## src/rtl/alu_seq_ctrl_pkg.sv

```systemverilog
// Shared encodings for the ALU sequencer: FSM states and operand-order selects.
package alu_seq_ctrl_pkg;

  localparam int ST_W  = 3;
  localparam int SEL_W = 2;
  localparam int CNT_W = 8;

  typedef enum logic [ST_W-1:0] {
    ST_IDLE  = 3'd0,
    ST_WRITE = 3'd1,
    ST_READ  = 3'd2,
    ST_EXEC  = 3'd3,
    ST_DONE  = 3'd4
  } state_e;

  // Listed as {x,y}; A is bank row 0, B is bank row 1.
  typedef enum logic [SEL_W-1:0] {
    SEL_BB = 2'b00,
    SEL_BA = 2'b01,
    SEL_AB = 2'b10,
    SEL_AA = 2'b11
  } sel_e;

endpackage

```

## src/rtl/alu_seq_ctrl_if.sv

```systemverilog
// Request, ALU and result signals of the sequencer bundled as one port.
interface alu_seq_ctrl_if #(
  parameter int DW  = 4,
  parameter int OPW = 3,
  parameter int RW  = 2*DW
);
  logic           in_valid;
  logic           in_ready;
  logic [DW-1:0]  in_a;
  logic [DW-1:0]  in_b;
  logic [1:0]     in_sel;
  logic [OPW-1:0] in_op;
  logic           in_reuse;

  logic [DW-1:0]  alu_x;
  logic [DW-1:0]  alu_y;
  logic [OPW-1:0] alu_op;
  logic [RW-1:0]  alu_res;

  logic           out_valid;
  logic           out_ready;
  logic [RW-1:0]  out_res;

  modport master (
    output in_valid, in_a, in_b, in_sel, in_op, in_reuse, alu_res, out_ready,
    input  in_ready, alu_x, alu_y, alu_op, out_valid, out_res
  );

  modport slave (
    input  in_valid, in_a, in_b, in_sel, in_op, in_reuse, alu_res, out_ready,
    output in_ready, alu_x, alu_y, alu_op, out_valid, out_res
  );
endinterface

```

## src/rtl/alu_reg_bank.sv

```systemverilog
// Two-row operand bank: row 0 holds A, row 1 holds B; read mux returns {x,y}.
module alu_reg_bank
  import alu_seq_ctrl_pkg::*;
#(
  parameter int DW = 4
) (
  input  logic          clk,
  input  logic          rst,
  input  logic          wr,
  input  logic [DW-1:0] wa,
  input  logic [DW-1:0] wb,
  input  sel_e          sel,
  output logic [DW-1:0] x,
  output logic [DW-1:0] y
);

  logic [1:0][DW-1:0] mem_q, mem_d;

  always_comb begin
    mem_d = mem_q;
    if (wr) begin
      mem_d[0] = wa;
      mem_d[1] = wb;
    end
  end

  always_ff @(posedge clk or posedge rst) begin
    if (rst) mem_q <= '0;
    else     mem_q <= mem_d;
  end

  always_comb begin
    x = mem_q[0];
    y = mem_q[0];
    unique case (sel)
      SEL_BB: begin x = mem_q[1]; y = mem_q[1]; end
      SEL_BA: begin x = mem_q[1]; y = mem_q[0]; end
      SEL_AB: begin x = mem_q[0]; y = mem_q[1]; end
      SEL_AA: begin x = mem_q[0]; y = mem_q[0]; end
      default: ;
    endcase
  end

endmodule

```

## src/rtl/alu_seq_ctrl.sv

```systemverilog
// Sequencer: accept request, load bank, pick operand order, run ALU, hold result until taken.
module alu_seq_ctrl
  import alu_seq_ctrl_pkg::*;
#(
  parameter int DW  = 4,
  parameter int OPW = 3,
  parameter int RW  = 2*DW
) (
  input  logic             clk,
  input  logic             rst,
  alu_seq_ctrl_if.slave    bus,
  output logic [CNT_W-1:0] op_count
);

  state_e             state_q, state_d;
  logic [DW-1:0]      a_q, a_d, b_q, b_d;
  sel_e               sel_q, sel_d;
  logic [OPW-1:0]     op_q, op_d;
  logic [DW-1:0]      x_q, x_d, y_q, y_d;
  logic [RW-1:0]      res_q, res_d;
  logic [CNT_W-1:0]   cnt_q, cnt_d;

  logic               bank_wr;
  logic [DW-1:0]      bank_x, bank_y;

  alu_reg_bank #(.DW(DW)) u_bank (
    .clk (clk),
    .rst (rst),
    .wr  (bank_wr),
    .wa  (a_q),
    .wb  (b_q),
    .sel (sel_q),
    .x   (bank_x),
    .y   (bank_y)
  );

  // Handshake outputs depend only on state, never on in_valid/out_ready.
  always_comb begin
    state_d       = state_q;
    a_d           = a_q;
    b_d           = b_q;
    sel_d         = sel_q;
    op_d          = op_q;
    x_d           = x_q;
    y_d           = y_q;
    res_d         = res_q;
    cnt_d         = cnt_q;
    bank_wr       = 1'b0;
    bus.in_ready  = 1'b0;
    bus.out_valid = 1'b0;
    bus.alu_x     = '0;
    bus.alu_y     = '0;
    bus.alu_op    = '0;

    unique case (state_q)
      ST_IDLE: begin
        bus.in_ready = 1'b1;
        if (bus.in_valid) begin
          a_d     = bus.in_a;
          b_d     = bus.in_b;
          sel_d   = sel_e'(bus.in_sel);
          op_d    = bus.in_op;
          state_d = bus.in_reuse ? ST_READ : ST_WRITE;
        end
      end
      ST_WRITE: begin
        bank_wr = 1'b1;
        state_d = ST_READ;
      end
      ST_READ: begin
        x_d     = bank_x;
        y_d     = bank_y;
        state_d = ST_EXEC;
      end
      ST_EXEC: begin
        bus.alu_x  = x_q;
        bus.alu_y  = y_q;
        bus.alu_op = op_q;
        res_d      = bus.alu_res;
        state_d    = ST_DONE;
      end
      ST_DONE: begin
        bus.out_valid = 1'b1;
        if (bus.out_ready) begin
          cnt_d   = cnt_q + 1'b1;
          state_d = ST_IDLE;
        end
      end
      default: state_d = ST_IDLE;
    endcase
  end

  always_ff @(posedge clk or posedge rst) begin
    if (rst) begin
      state_q <= ST_IDLE;
      a_q     <= '0;
      b_q     <= '0;
      sel_q   <= SEL_BB;
      op_q    <= '0;
      x_q     <= '0;
      y_q     <= '0;
      res_q   <= '0;
      cnt_q   <= '0;
    end else begin
      state_q <= state_d;
      a_q     <= a_d;
      b_q     <= b_d;
      sel_q   <= sel_d;
      op_q    <= op_d;
      x_q     <= x_d;
      y_q     <= y_d;
      res_q   <= res_d;
      cnt_q   <= cnt_d;
    end
  end

  assign bus.out_res = res_q;
  assign op_count    = cnt_q;

endmodule

```

## src/flat_wrapper.sv

```systemverilog
// flat-port wrapper written by rule: the top's interface ports become plain ports
module alu_seq_ctrl_flat import alu_seq_ctrl_pkg::*;
#(
  parameter int DW  = 4,
  parameter int OPW = 3,
  parameter int RW  = 2*DW
)
  (clk, rst, op_count, bus_in_valid, bus_in_a, bus_in_b, bus_in_sel, bus_in_op, bus_in_reuse, bus_alu_res, bus_out_ready, bus_in_ready, bus_alu_x, bus_alu_y, bus_alu_op, bus_out_valid, bus_out_res);
  alu_seq_ctrl_if #(.DW(DW), .OPW(OPW), .RW(RW)) bus_i ();
  input  logic clk;
  input  logic rst;
  output logic [CNT_W-1:0] op_count;
  input wire logic [$bits(bus_i.in_valid)-1:0] bus_in_valid;
  input wire logic [$bits(bus_i.in_a)-1:0] bus_in_a;
  input wire logic [$bits(bus_i.in_b)-1:0] bus_in_b;
  input wire logic [$bits(bus_i.in_sel)-1:0] bus_in_sel;
  input wire logic [$bits(bus_i.in_op)-1:0] bus_in_op;
  input wire logic [$bits(bus_i.in_reuse)-1:0] bus_in_reuse;
  input wire logic [$bits(bus_i.alu_res)-1:0] bus_alu_res;
  input wire logic [$bits(bus_i.out_ready)-1:0] bus_out_ready;
  output wire logic [$bits(bus_i.in_ready)-1:0] bus_in_ready;
  output wire logic [$bits(bus_i.alu_x)-1:0] bus_alu_x;
  output wire logic [$bits(bus_i.alu_y)-1:0] bus_alu_y;
  output wire logic [$bits(bus_i.alu_op)-1:0] bus_alu_op;
  output wire logic [$bits(bus_i.out_valid)-1:0] bus_out_valid;
  output wire logic [$bits(bus_i.out_res)-1:0] bus_out_res;
  assign bus_i.in_valid = bus_in_valid;
  assign bus_i.in_a = bus_in_a;
  assign bus_i.in_b = bus_in_b;
  assign bus_i.in_sel = bus_in_sel;
  assign bus_i.in_op = bus_in_op;
  assign bus_i.in_reuse = bus_in_reuse;
  assign bus_i.alu_res = bus_alu_res;
  assign bus_i.out_ready = bus_out_ready;
  assign bus_in_ready = bus_i.in_ready;
  assign bus_alu_x = bus_i.alu_x;
  assign bus_alu_y = bus_i.alu_y;
  assign bus_alu_op = bus_i.alu_op;
  assign bus_out_valid = bus_i.out_valid;
  assign bus_out_res = bus_i.out_res;
  alu_seq_ctrl #(.DW(DW), .OPW(OPW), .RW(RW)) u_core (.clk(clk), .rst(rst), .bus(bus_i), .op_count(op_count));
endmodule
```

## config.mk

```make
export PLATFORM = ihp-sg13g2
export DESIGN_NAME = alu_seq_ctrl_flat
export DESIGN_NICKNAME = d
export VERILOG_FILES = /design/src/rtl/alu_seq_ctrl_pkg.sv /design/src/rtl/alu_seq_ctrl_if.sv /design/src/rtl/alu_reg_bank.sv /design/src/rtl/alu_seq_ctrl.sv /design/src/flat_wrapper.sv
export SDC_FILE = /design/constraint.sdc
export NUM_CORES = 1
export LEC_CHECK = 0
export ABC_AREA = 0
export BUFFER_PORTS_ARGS = -buffer_cell sg13g2_buf_2
export CORE_MARGIN = 24
export CORE_UTILIZATION = 40
export CTS_CLUSTER_SIZE = 8
export DETAILED_ROUTE_END_ITERATION = 8
export PLACE_DENSITY = 0.78
export SLEW_MARGIN = 20
export SYNTH_ARGS = -nofsm -noshare
export SYNTH_HDL_FRONTEND = slang
export SYNTH_SLANG_ARGS = --single-unit
```

## constraint.sdc

```tcl
create_clock -name clk -period 1.4 [get_ports clk]
set_input_delay 0.28 -clock clk [delete_from_list [all_inputs] [get_ports clk]]
set_output_delay 0.28 -clock clk [all_outputs]
set_load 0.03 [all_outputs]
```

==> impl_results.rst, run 1 <==
.. list-table::
   :header-rows: 1

   * - Metric
     - Value
   * - Clock transition at the registers of the reported paths
     - 0.04 ns
   * - Initial antenna violation count
     - 0
   * - Count of yosys warnings during synthesis
     - 1
   * - Cell count after synthesis
     - 150
   * - Number of slew-limit violations in the final report
     - 0
   * - Root cell of the clock tree
     - sg13g2_buf_4
   * - Share of the yosys chip area belonging to registers
     - 62.1%
   * - Setup Viol. Count Final
     - 0
   * - Proportion of total power due to net switching
     - 23.7%
   * - Register-to-register path setup slack
     - 0.22 ns
   * - Count of unresolved DRC violations after routing
     - 0
   * - Data required, critical path
     - 1.12 ns
   * - Static leakage
     - 0.321 uW
   * - Critical hold path startpoint
     - bus_in_sel[0]
   * - Cell row count
     - 25
   * - Final worst path period need
     - 1.29 ns
   * - Length in cells of the worst reg-to-reg path
     - 4
   * - Final non-filler cell total
     - 226
   * - Level count of the clock H-tree
     - 3
   * - Final TNS setup
     - 0 ns
   * - Count of pins on the block boundary
     - 55
   * - Synthesized area
     - 3780 um2
   * - Unrepaired setup endpoints after global routing
     - false
   * - Complex-gate fraction of the synthesized area
     - 1.05%
   * - Worst EP arrival
     - 1.01 ns
   * - TritonCTS clock tree
     - done
   * - Overflow left after global routing
     - 0
   * - Max-cap violations
     - 0
   * - Avg Synthesized Cell Area
     - 25.2 um2
   * - Initial Utilization
     - 41.3%
   * - Total number of vias
     - 1268
   * - X dimension of the die
     - 145 um
   * - Area growth, synth to finish
     - 18.3%
   * - Filler Cells Inserted
     - 522
   * - Proportion of power drawn by flip-flops and latches
     - 60.0%
   * - Tapcell count
     - 0
   * - Worst hold path depth
     - 2
   * - Multi-input combinational cell area
     - 1320 um2
   * - Net Count, Synth
     - 176
   * - Most frequent cells in the layout
     - sg13g2_buf_2 (55), sg13g2_dfrbpq_1 (47), sg13g2_mux2_1 (45), sg13g2_buf_1 (14), sg13g2_and2_1 (12)
   * - Portion of total power attributed to combinational logic
     - 29.9%
   * - Final period util
     - 92.5%
   * - Global router's overall resource usage
     - 4.27%
   * - Clock Path Buffers
     - 2
   * - Worst Setup Path Type
     - register to output pin
   * - VDD IR max
     - 0.00462 V
   * - Power density over the cells
     - 1110 nW/um2
   * - Hold Crit Class
     - primary input to register
   * - Vias per std cell
     - 5.61
   * - Worst Path Max Fanout
     - 8
   * - Switching Power
     - 1170 uW
   * - Register bit total from synthesis
     - 48
   * - Std-Cell Core Area
     - 9160 um2
   * - Sort of element at the start of the critical path
     - register
   * - CTS buffer count
     - 9
   * - Count of clock tree sinks
     - 48
   * - Routed WL per cell
     - 28.3 um
   * - Placed wire-length estimate after detailed placement
     - 5.15 mm
   * - Max-slew headroom
     - 90.3%
   * - Count of input and output buffers
     - 54
   * - Number of hold violations in the final report
     - 0
   * - Most common cell after layout, fill and taps aside
     - sg13g2_buf_2
   * - Clock network fraction of total power
     - 10.1%
   * - First-pass GRT wire length
     - 9.75 mm
   * - Combinational family with the most area after synthesis
     - multiplexers
   * - Routed Antenna Nets
     - 0
   * - Placed Cells incl. Taps
     - 211
   * - Element type at the critical path end
     - output pin
   * - First-pass iteration count of the detailed router
     - 4
   * - Final #Nets
     - 254
   * - Fmax
     - 772 MHz
   * - Xor/xnor cell area share of the yosys netlist
     - 3.07%
   * - Diode insertion count for antenna repair
     - 0
   * - Area taken by flip-flops and latches
     - 2350 um2
   * - Insertion delay of the later-clocked pin in the worst-skew pair
     - 0.22 ns
   * - Pins over their fanout limit
     - 0
   * - Ratio of cells with drive above 1 in the final layout
     - 31.9%
   * - Area share of and/or/nand/nor cells after synthesis
     - 9.11%
   * - Internal power
     - 3780 uW
   * - Die area
     - 21100 um2
   * - Status
     - finished, final reports clean
   * - Detailed-route wire length
     - 6.40 mm
   * - Worst R2R End
     - u_core.op_count[7]
   * - Distinct cell type count of the synthesized netlist
     - 23
   * - Reg-to-reg startpoint
     - u_core.state_q[2]
   * - Transition at the pin with the smallest max-transition slack
     - 0.243 ns
   * - Chip Height
     - 145 um
   * - Via count of the first global-routing pass
     - 1410
   * - Pin count of the biggest net entering global routing
     - 9
   * - Placer's final routability congestion estimate
     - 0.498
   * - End of the worst hold path
     - u_core.sel_q[0]
   * - Initial DRC Count
     - 90
   * - Post-layout total power
     - 4960 uW
   * - Worst slack on hold paths
     - 0.242 ns
   * - Skew final
     - 0.00356 ns
   * - Multiplexer fraction of the synthesized cell area
     - 21.6%
==> cell families (layout without fill, tap and decap cells) <==
| group | count (synthesis) | count (layout) |
|---|---|---|
| buffers and inverters | 9 | 85 |
| DFF | 48 | 48 |
| and+or+nand+nor | 36 | 36 |
| AOI/OAI and AO/OA | 4 | 4 |
| xor gates and xnor gates | 8 | 8 |
| muxes | 45 | 45 |
==> layout make-up <==
cell class              count  area share [%]
multi-input cells          93            29.5
clock buffers               9            2.92
repair buffers             72            14.6
flip-flops and latches     48            52.6
inverters                   4           0.486
==> how the worst max path moves through the flow <==
stage                    endpoint              start  depth (start not counted)  slack (ns)
floorplan           u_core.a_q[0]                rst                          1        0.07
global placement    bus_alu_op[2]  u_core.state_q[0]                          5        0.23
detailed placement   bus_alu_y[0]  u_core.state_q[0]                          5        0.16
CTS                  bus_alu_y[0]  u_core.state_q[0]                          5        0.04
global route         bus_alu_y[2]  u_core.state_q[0]                          5       0.006
finish               bus_alu_y[3]  u_core.state_q[0]                          5        0.11
==> power by group through the flow <==
stage	Clock, uW	Combinational [uW]	Sequential [uW]
final	502	1480	2970
after global routing	578	1600	3050
after global placement	0	1430	3000
after detailed placement	0	1450	3010
after CTS	517	1460	2990
after floorplan	0	1010	3070
==> registers in the layout (all words and copies together) (netlist names) <==
signal,flops
u_core.b_q,4
u_core.bus.out_res,8
u_core.sel_q,2
u_core.a_q,4
u_core.op_q,3
u_core.u_bank.mem_q,8
u_core.op_count,8
u_core.x_q,4
u_core.y_q,4
u_core.state_q,3
==> Yosys cell counts <==
master / n / area share (%)
sg13g2_a21oi_1: 3 / 0.72
sg13g2_nand2_1: 2 / 0.38
sg13g2_xnor2_1: 5 / 1.9
sg13g2_nor4_1: 3 / 0.86
sg13g2_nor3_2: 1 / 0.43
sg13g2_buf_1: 1 / 0.19
sg13g2_nor3_1: 1 / 0.24
sg13g2_nor2b_1: 4 / 0.96
sg13g2_buf_16: 1 / 1.2
sg13g2_nand2_2: 2 / 0.58
sg13g2_buf_2: 2 / 0.48
sg13g2_and3_1: 1 / 0.34
sg13g2_inv_1: 4 / 0.58
sg13g2_mux2_1: 45 / 22
sg13g2_buf_8: 1 / 0.62
sg13g2_a21o_1: 1 / 0.34
sg13g2_nor2_1: 2 / 0.38
sg13g2_nand4_1: 3 / 0.86
sg13g2_nand3_1: 3 / 0.72
sg13g2_or2_1: 1 / 0.24
sg13g2_xor2_1: 3 / 1.2
sg13g2_dfrbpq_1: 48 / 62
sg13g2_and2_1: 13 / 3.1
==> critical path: stages (launching register included) <==
cell             delay (ns)
sg13g2_dfrbpq_2        0.20
sg13g2_nor2b_1         0.11
sg13g2_and2_2          0.15
sg13g2_buf_4           0.12
sg13g2_and2_1          0.09
sg13g2_buf_2           0.11
==> repair_timing <==
| item | 4_1_cts | 5_1_grt |
|---|---|---|
| setup buffers | 0 | 6 |
| endpoints found under the setup margin | 8 | 8 |
| gates resized for setup | 3 | 2 |
| hold buffers | 0 | 0 |
==> metal layers <==
| layer | routed length [um] | track usage [%] |
|---|---|---|
| Metal4 | 129 | 0.172 |
| Metal2 | 3750 | 11.7 |
| Metal5 | 0 | 0 |
| Metal3 | 2520 | 5.95 |
==> metrics by stage <==
stage | util [%] | area (um2) | worst slack [ns]
floorplan | - | 3780 | 0.0732
global placement | 46.8 | 4290 | 0.226
detailed placement | 46.8 | 4290 | 0.165
CTS | 48.3 | 4420 | 0.0394
global route | 48.9 | 4480 | 0.00556
finish | 48.9 | 4480 | 0.105
(Power assumes the default switching activity.)
==> run 2, diff against run 1 <==
--- a/config.mk
+++ b/config.mk
@@ -11,7 +11,7 @@
 export CORE_UTILIZATION = 40
 export CTS_CLUSTER_SIZE = 8
 export DETAILED_ROUTE_END_ITERATION = 8
-export PLACE_DENSITY = 0.78
+export PLACE_DENSITY = 0.66
 export SLEW_MARGIN = 20
 export SYNTH_ARGS = -nofsm -noshare
 export SYNTH_HDL_FRONTEND = slang
==> run 2 against run 1 <==
- sequential power about the same
- clock power up 2%
- sequential share of layout area up 0.39 points
- worst setup slack better by 0.012 ns
- power about the same
- largest cell class unchanged
==> impl_results.rst, run 2 (same netlist as run 1, synthesis figures left out) <==
.. list-table::
   :header-rows: 1

   * - Metric
     - Value
   * - Area growth, synth to finish
     - 17.4% (was 18.3%)
   * - Diode insertion count for antenna repair
     - 0 (unchanged)
   * - Length in cells of the worst reg-to-reg path
     - 4 (unchanged)
   * - Chip Height
     - 145 um (unchanged)
   * - Pin count of the biggest net entering global routing
     - 9 (unchanged)
   * - Initial antenna violation count
     - 0 (unchanged)
   * - CTS buffer count
     - 9 (unchanged)
   * - VDD IR max
     - 0.00422 V (was 0.00462 V)
   * - End of the worst hold path
     - u_core.a_q[1] (was u_core.sel_q[0])
   * - Max-slew headroom
     - 90.7% (was 90.3%)
   * - Final period util
     - 91.6% (was 92.5%)
   * - Static leakage
     - 0.319 uW (was 0.321 uW)
   * - Most frequent cells in the layout
     - sg13g2_buf_2 (56), sg13g2_dfrbpq_1 (47), sg13g2_mux2_1 (45), sg13g2_and2_1 (12) (was sg13g2_buf_2 (55), sg13g2_dfrbpq_1 (47), sg13g2_mux2_1 (45), sg13g2_buf_1 (14), sg13g2_and2_1 (12))
   * - Detailed-route wire length
     - 6.22 mm (was 6.40 mm)
   * - Clock Path Buffers
     - 2 (unchanged)
   * - Worst R2R End
     - u_core.op_count[7] (unchanged)
   * - Worst hold path depth
     - 2 (unchanged)
   * - Ratio of cells with drive above 1 in the final layout
     - 32.6% (was 31.9%)
   * - Placer's final routability congestion estimate
     - 0.540 (was 0.498)
   * - Critical hold path startpoint
     - bus_in_a[1] (was bus_in_sel[0])
   * - X dimension of the die
     - 145 um (unchanged)
   * - Sort of element at the start of the critical path
     - register (unchanged)
   * - First-pass GRT wire length
     - 9.60 mm (was 9.75 mm)
   * - Clock transition at the registers of the reported paths
     - 0.05 ns (was 0.04 ns)
   * - Global router's overall resource usage
     - 4.16% (was 4.27%)
   * - Critical Path Slowest Stage Cell
     - sg13g2_dfrbpq_2 (unchanged)
   * - Root cell of the clock tree
     - sg13g2_buf_4 (unchanged)
   * - Count of clock tree sinks
     - 48 (unchanged)
   * - Multi-input combinational cell area
     - 1320 um2 (unchanged)
   * - Max-cap violations
     - 0 (unchanged)
   * - Status
     - finished, final reports clean (unchanged)
   * - Vias per std cell
     - 5.77 (was 5.61)
   * - Number of hold violations in the final report
     - 0 (unchanged)
   * - Pins over their fanout limit
     - 0 (unchanged)
   * - Worst Setup Path Type
     - register to output pin (unchanged)
   * - Worst EP arrival
     - 1.00 ns (was 1.01 ns)
   * - Die area
     - 21100 um2 (unchanged)
   * - First-pass iteration count of the detailed router
     - 4 (unchanged)
   * - Final non-filler cell total
     - 221 (was 226)
   * - Register-to-register path setup slack
     - 0.27 ns (was 0.22 ns)
   * - Cell row count
     - 25 (unchanged)
   * - Filler Cells Inserted
     - 538 (was 522)
   * - Number of slew-limit violations in the final report
     - 0 (unchanged)
   * - Hold Crit Class
     - primary input to register (unchanged)
   * - Tapcell count
     - 0 (unchanged)
   * - Placed Cells incl. Taps
     - 211 (unchanged)
   * - Final worst path period need
     - 1.28 ns (was 1.29 ns)
   * - Worst setup path startpoint
     - u_core.state_q[0] (unchanged)
   * - Placed wire-length estimate after detailed placement
     - 5.04 mm (was 5.15 mm)
   * - Final TNS setup
     - 0 ns (unchanged)
   * - Setup Viol. Count Final
     - 0 (unchanged)
   * - Transition at the pin with the smallest max-transition slack
     - 0.233 ns (was 0.243 ns)
   * - Area taken by flip-flops and latches
     - 2350 um2 (unchanged)
   * - Insertion delay of the later-clocked pin in the worst-skew pair
     - 0.22 ns (about the same)
   * - Overflow left after global routing
     - 0 (unchanged)
   * - Routed Antenna Nets
     - 0 (unchanged)
   * - Level count of the clock H-tree
     - 3 (unchanged)
   * - Total number of vias
     - 1276 (was 1268)
   * - Count of pins on the block boundary
     - 55 (unchanged)
   * - Skew final
     - 0.00479 ns (was 0.00356 ns)
   * - Via count of the first global-routing pass
     - 1459 (was 1410)
   * - TritonCTS clock tree
     - done (unchanged)
   * - Std-Cell Core Area
     - 9160 um2 (unchanged)
   * - Count of unresolved DRC violations after routing
     - 0 (unchanged)
   * - Initial Utilization
     - 41.3% (unchanged)
   * - Reg-to-reg startpoint
     - u_core.state_q[2] (unchanged)
   * - Cell-by-cell listing of the critical path
     - nor2b_1, and2_2, buf_8, and2_1, buf_2 (was nor2b_1, and2_2, buf_4, and2_1, buf_2)
   * - Max stage delay on crit path
     - 0.22 ns (was 0.20 ns)
   * - Element type at the critical path end
     - output pin (unchanged)
   * - Unrepaired setup endpoints after global routing
     - false (unchanged)
   * - Fmax
     - 780 MHz (was 772 MHz)
   * - Most common cell after layout, fill and taps aside
     - sg13g2_buf_2 (unchanged)
   * - Power density over the cells
     - 1120 nW/um2 (was 1110 nW/um2)
   * - Routed WL per cell
     - 28.2 um (was 28.3 um)
   * - Count of input and output buffers
     - 54 (unchanged)
   * - Worst Path Max Fanout
     - 6 (was 8)
   * - Data required, critical path
     - 1.12 ns (about the same)
   * - Initial DRC Count
     - 58 (was 90)
   * - Final #Nets
     - 249 (was 254)
[run 2: cell types whose count changed in the layout (fill, tap and decap cells not counted), sizes merged]
| cell | change |
|---|---|
| buf | -5 |
[run 2: cell type report]
type                    instances  area share (%)
multi-input cells              93            29.7
inverters                       4           0.490
clock buffers                   9            2.94
repair buffers                 67            14.0
flip-flops and latches         48            52.9
[run 2: critical path, delay by kind of cell (launching register included)]
| kind | cells | cell delay, ns |
|---|---|---|
| simple gates | 3 | 0.35 |
| buf+inv | 2 | 0.20 |
| flops | 1 | 0.22 |
[run 2: repair_timing]
item                       in CTS  in global routing
resized for setup               1                  1
setup endpoints to repair       8                  8
hold buffers                    0                  0
setup buffers                   0                  1
[run 2: routing by layer]
layer	vias to the layer above	routed length (um)	share of wire (%)	GRT usage [%]
Metal1	703	-	-	-
Metal2	564	3310	53	10.1
Metal3	9	2880	46	6.87
Metal4	0	36	0.58	0
Metal5	-	0	0	0
[run 2: how the worst max path moves through the flow]
stage                    end  slack (ns)
2_1_floorplan  u_core.a_q[0]        0.07
3_3_place_gp   bus_alu_op[2]        0.25
3_5_place_dp   bus_alu_op[2]        0.19
4_1_cts        bus_alu_op[2]       0.002
5_1_grt        bus_alu_op[2]        0.02
6_report        bus_alu_x[3]        0.12
[run 2: report_power, final]
group | internal [uW] | switching, uW
clock | 236 | 275
sequential | 2710 | 268
combinational | 840 | 629
total | 3790 | 1170
[run 2: per-stage QoR]
stage	setup slack, ns	utilization, %	hold slack (ns)	cell area, um2	power (uW)
final	0.117	48.5	0.244	4450	4960
after global routing	0.0238	48.5	0.220	4450	5220
after CTS	0.00151	48.2	0.234	4420	4990
after detailed placement	0.187	46.8	0.282	4290	4470
after global placement	0.246	46.8	0.272	4290	4440
after floorplan	0.0732	-	0.298	3780	4080
==> run 3, diff against run 2 <==
--- a/config.mk
+++ b/config.mk
@@ -5,7 +5,7 @@
 export SDC_FILE = /design/constraint.sdc
 export NUM_CORES = 1
 export LEC_CHECK = 0
-export ABC_AREA = 0
+export ABC_AREA = 1
 export BUFFER_PORTS_ARGS = -buffer_cell sg13g2_buf_2
 export CORE_MARGIN = 24
 export CORE_UTILIZATION = 40
@@ -16,3 +16,4 @@
 export SYNTH_ARGS = -nofsm -noshare
 export SYNTH_HDL_FRONTEND = slang
 export SYNTH_SLANG_ARGS = --single-unit
+export TNS_END_PERCENT = 20
==> run 3 against run 2 <==
- final cell count grew 24%
- utilization increased by 0.86 points
- clock skew hardly changed
- flip-flop and latch count stayed put
- worst hold slack got worse by 0.016 ns
- critical path type unchanged
- largest cell class unchanged
- highest routed layer unchanged
==> impl_results.rst, run 3 <==
.. list-table::
   :header-rows: 1

   * - Metric
     - Value
   * - Tapcell count
     - 0 (unchanged)
   * - Initial DRC Count
     - 85 (was 58)
   * - Skew final
     - 0.00450 ns (was 0.00479 ns)
   * - Ratio of cells with drive above 1 in the final layout
     - 28.5% (was 32.6%)
   * - Chip Height
     - 146 um (was 145 um)
   * - Clock Path Buffers
     - 2 (unchanged)
   * - Cell type with the largest total area after synthesis
     - sg13g2_dfrbpq_1 (unchanged)
   * - Pin count of the biggest net entering global routing
     - 9 (unchanged)
   * - Root cell of the clock tree
     - sg13g2_buf_4 (unchanged)
   * - Max-slew headroom
     - 90.2% (was 90.7%)
   * - Global router's overall resource usage
     - 4.35% (was 4.16%)
   * - Initial antenna violation count
     - 0 (unchanged)
   * - Std-Cell Core Area
     - 9210 um2 (was 9160 um2)
   * - Commonest cells in the synthesized netlist
     - sg13g2_dfrbpq_1 (48), sg13g2_nand2_1 (31), sg13g2_mux2_1 (22) (was sg13g2_dfrbpq_1 (48), sg13g2_mux2_1 (45), sg13g2_and2_1 (13))
   * - Metal4 wire length
     - 38 um (was 36 um)
   * - Fmax
     - 805 MHz (was 780 MHz)
   * - Diode insertion count for antenna repair
     - 0 (unchanged)
   * - Vias per std cell
     - 5.21 (was 5.77)
   * - Critical Path Slowest Stage Cell
     - sg13g2_dfrbpq_1 (was sg13g2_dfrbpq_2)
   * - Critical hold path startpoint
     - bus_in_a[3] (was bus_in_a[1])
   * - Data required, critical path
     - 1.12 ns (about the same)
   * - Count of unresolved DRC violations after routing
     - 0 (unchanged)
   * - Initial Utilization
     - 41.4% (was 41.3%)
   * - Routed WL per cell
     - 23.1 um (was 28.2 um)
   * - Worst hold path depth
     - 3 (was 2)
   * - Worst Setup Path Type
     - register to output pin (unchanged)
   * - Synthesized area
     - 3810 um2 (was 3780 um2)
   * - Switching Power
     - 1330 uW (was 1170 uW)
   * - Clock transition at the registers of the reported paths
     - 0.05 ns (about the same)
   * - Worst EP arrival
     - 0.96 ns (was 1.00 ns)
   * - Insertion delay of the later-clocked pin in the worst-skew pair
     - 0.23 ns (was 0.22 ns)
   * - Max stage delay on crit path
     - 0.23 ns (was 0.22 ns)
   * - Number of slew-limit violations in the final report
     - 0 (unchanged)
   * - Proportion of power drawn by flip-flops and latches
     - 59.1% (was 60.0%)
   * - Final worst path period need
     - 1.24 ns (was 1.28 ns)
   * - Clock network fraction of total power
     - 10.2% (was 10.3%)
   * - Overflow left after global routing
     - 0 (unchanged)
   * - Most frequent cells in the layout
     - sg13g2_buf_2 (56), sg13g2_dfrbpq_1 (48), sg13g2_nand2_1 (30), sg13g2_mux2_1 (22) (was sg13g2_buf_2 (56), sg13g2_dfrbpq_1 (47), sg13g2_mux2_1 (45), sg13g2_and2_1 (12))
   * - Portion of total power attributed to combinational logic
     - 30.7% (was 29.6%)
   * - Max-cap violations
     - 0 (unchanged)
   * - First-pass iteration count of the detailed router
     - 4 (unchanged)
   * - Cell count after synthesis
     - 197 (was 150)
   * - Share of the yosys chip area belonging to registers
     - 61.7% (was 62.1%)
   * - Pins over their fanout limit
     - 0 (unchanged)
   * - Final TNS setup
     - 0 ns (unchanged)
   * - Register-to-register path setup slack
     - 0.32 ns (was 0.27 ns)
   * - Length in cells of the worst reg-to-reg path
     - 6 (was 4)
   * - Final period util
     - 88.7% (was 91.6%)
   * - Critical path's top delay family
     - simple AND/OR/NAND/NOR gates (unchanged)
   * - Proportion of total power due to net switching
     - 26.6% (was 23.6%)
   * - Static leakage
     - 0.316 uW (was 0.319 uW)
   * - Cell-by-cell listing of the critical path
     - nor2b_2, nand2_2, buf_4, nor2_1, buf_2 (was nor2b_1, and2_2, buf_8, and2_1, buf_2)
   * - Placed Cells incl. Taps
     - 263 (was 211)
   * - Hold Crit Class
     - primary input to register (unchanged)
   * - Transition at the pin with the smallest max-transition slack
     - 0.245 ns (was 0.233 ns)
   * - Worst slack on hold paths
     - 0.228 ns (was 0.244 ns)
   * - Level count of the clock H-tree
     - 3 (unchanged)
   * - Detailed-route wire length
     - 6.32 mm (was 6.22 mm)
   * - Register bit total from synthesis
     - 48 (unchanged)
   * - Routed Antenna Nets
     - 0 (unchanged)
   * - Top cells by area in the synthesized netlist
     - sg13g2_dfrbpq_1 (62%), sg13g2_mux2_1 (10%), sg13g2_nand2_1 (5.9%) (was sg13g2_dfrbpq_1 (62%), sg13g2_mux2_1 (22%), sg13g2_and2_1 (3.1%))
   * - Placed wire-length estimate after detailed placement
     - 5.22 mm (was 5.04 mm)
   * - Setup Viol. Count Final
     - 0 (unchanged)
   * - Count of input and output buffers
     - 54 (unchanged)
   * - CTS buffer count
     - 9 (unchanged)
   * - Count of clock tree sinks
     - 48 (unchanged)
   * - Via count of the first global-routing pass
     - 1591 (was 1459)
   * - Element type at the critical path end
     - output pin (unchanged)
   * - Worst R2R End
     - u_core.bus.out_res[3] (was u_core.op_count[7])
   * - First-pass GRT wire length
     - 10.1 mm (was 9.60 mm)
   * - Final non-filler cell total
     - 274 (was 221)
   * - Cell row count
     - 25 (unchanged)
   * - Status
     - finished, final reports clean (unchanged)
   * - Sort of element at the start of the critical path
     - register (unchanged)
   * - Metal2 wire length
     - 3.49 mm (was 3.31 mm)
   * - Avg Synthesized Cell Area
     - 19.4 um2 (was 25.2 um2)
   * - Reg-to-reg startpoint
     - u_core.state_q[0] (was u_core.state_q[2])
   * - Power density over the cells
     - 1100 nW/um2 (was 1120 nW/um2)
   * - Internal power
     - 3650 uW (was 3790 uW)
   * - X dimension of the die
     - 146 um (was 145 um)
   * - Synth top area share
     - 61.7% (was 62.1%)
   * - Count of pins on the block boundary
     - 55 (unchanged)
   * - End of the worst hold path
     - u_core.a_q[3] (was u_core.a_q[1])
   * - Number of hold violations in the final report
     - 0 (unchanged)
   * - Count of yosys warnings during synthesis
     - 1 (unchanged)
   * - Placer's final routability congestion estimate
     - 0.507 (was 0.540)
   * - Distinct cell type count of the synthesized netlist
     - 21 (was 23)
   * - Total number of vias
     - 1428 (was 1276)
   * - Unrepaired setup endpoints after global routing
     - false (unchanged)
   * - Most common cell in the synthesized netlist
     - sg13g2_dfrbpq_1 (unchanged)
   * - Count of buffering cells on the critical path with inverters included
     - 2 (unchanged)
   * - Net Count, Synth
     - 223 (was 176)
   * - Most common cell after layout, fill and taps aside
     - sg13g2_buf_2 (unchanged)
   * - Filler Cells Inserted
     - 538 (unchanged)
   * - Die area
     - 21200 um2 (was 21100 um2)
   * - VDD IR max
     - 0.00579 V (was 0.00422 V)
   * - Worst Path Max Fanout
     - 8 (was 6)
   * - TritonCTS clock tree
     - done (unchanged)
   * - Area growth, synth to finish
     - 19.3% (was 17.4%)
   * - Wire length on Metal3
     - 2.79 mm (was 2.88 mm)
   * - Primary flip-flop cell chosen by synthesis mapping
     - sg13g2_dfrbpq_1 (unchanged)
   * - Final #Nets
     - 302 (was 249)
run 3: cell types whose count changed after synthesis, moves of 5 or more:
| cell | change |
|---|---|
| sg13g2_nand2_1 | +29 |
| sg13g2_mux2_1 | -23 |
| sg13g2_o21ai_1 | +20 |
| sg13g2_inv_1 | +16 |
| sg13g2_nor2_1 | +14 |
| sg13g2_and2_1 | -13 |
| sg13g2_a21oi_1 | +5 |
run 3: repair_timing:
action,4_1_cts,5_1_grt
resized for setup,1,1
setup buffers,0,2
hold endpoints to repair,0,0
endpoints found under the setup margin,1,8
hold buffers,0,0
run 3: per-layer routing:
layer	share of wire [%]	vias to the layer above	GRT usage [%]
Metal5	0	-	0
Metal4	0.60	0	0
Metal2	55	592	11.1
Metal1	-	828	-
Metal3	44	8	6.77
run 3: power groups by stage:
stage	registers, uW	clock network [uW]	logic [uW]
after floorplan	3090	0	983
after global placement	2960	0	1520
after detailed placement	2970	0	1550
after CTS	2950	530	1550
after global routing	3010	584	1710
final	2940	509	1530
run 3: worst max path at each step:
| stage | startpoint | endpoint | slack [ns] | cells past startpoint |
|---|---|---|---|---|
| after floorplan | rst | u_core.a_q[0] | 0.07 | 1 |
| after global placement | u_core.state_q[0] | bus_alu_y[2] | 0.31 | 5 |
| after detailed placement | u_core.state_q[0] | bus_alu_y[1] | 0.26 | 5 |
| after CTS | u_core.state_q[0] | bus_alu_y[1] | 0.06 | 5 |
| after global routing | u_core.state_q[0] | bus_alu_op[2] | 0.05 | 5 |
| final | u_core.state_q[0] | bus_alu_y[1] | 0.16 | 5 |
run 3: area by class of cell:
class,count,area [um2],share of cell area (%)
flip-flops and latches,48,2350,51.7
multi-input cells,120,1270,27.9
inverters,22,127,2.79
repair buffers,75,670,14.7
clock buffers,9,131,2.87
run 3: through the flow:
| step | worst slack, ns | utilization, % | cell area (um2) | power (uW) |
|---|---|---|---|---|
| final | 0.158 | 49.4 | 4550 | 4980 |
| after global routing | 0.0475 | 49.4 | 4550 | 5300 |
| after CTS | 0.0551 | 49.2 | 4530 | 5030 |
| after detailed placement | 0.262 | 47.7 | 4390 | 4520 |
| after global placement | 0.309 | 47.7 | 4390 | 4480 |
| after floorplan | 0.0732 | - | 3810 | 4070 |
run 3: kinds of logic after synthesis:
logic type / share of synthesized area, %
and+or+nand+nor: 13.7
DFF: 61.7
buffers and inverters: 5.24
AOI/OAI and AO/OA: 6.66
muxes: 10.5
xor gates and xnor gates: 2.28
run 3: worst reg2reg max path: stages, from the launching register on:
cell and delay, ns:
sg13g2_dfrbpq_1 0.23, sg13g2_nor2b_2 0.14, sg13g2_nand2_2 0.07, sg13g2_buf_1 0.10, sg13g2_buf_1 0.08, sg13g2_buf_1 0.17
sg13g2_mux2_1 0.17
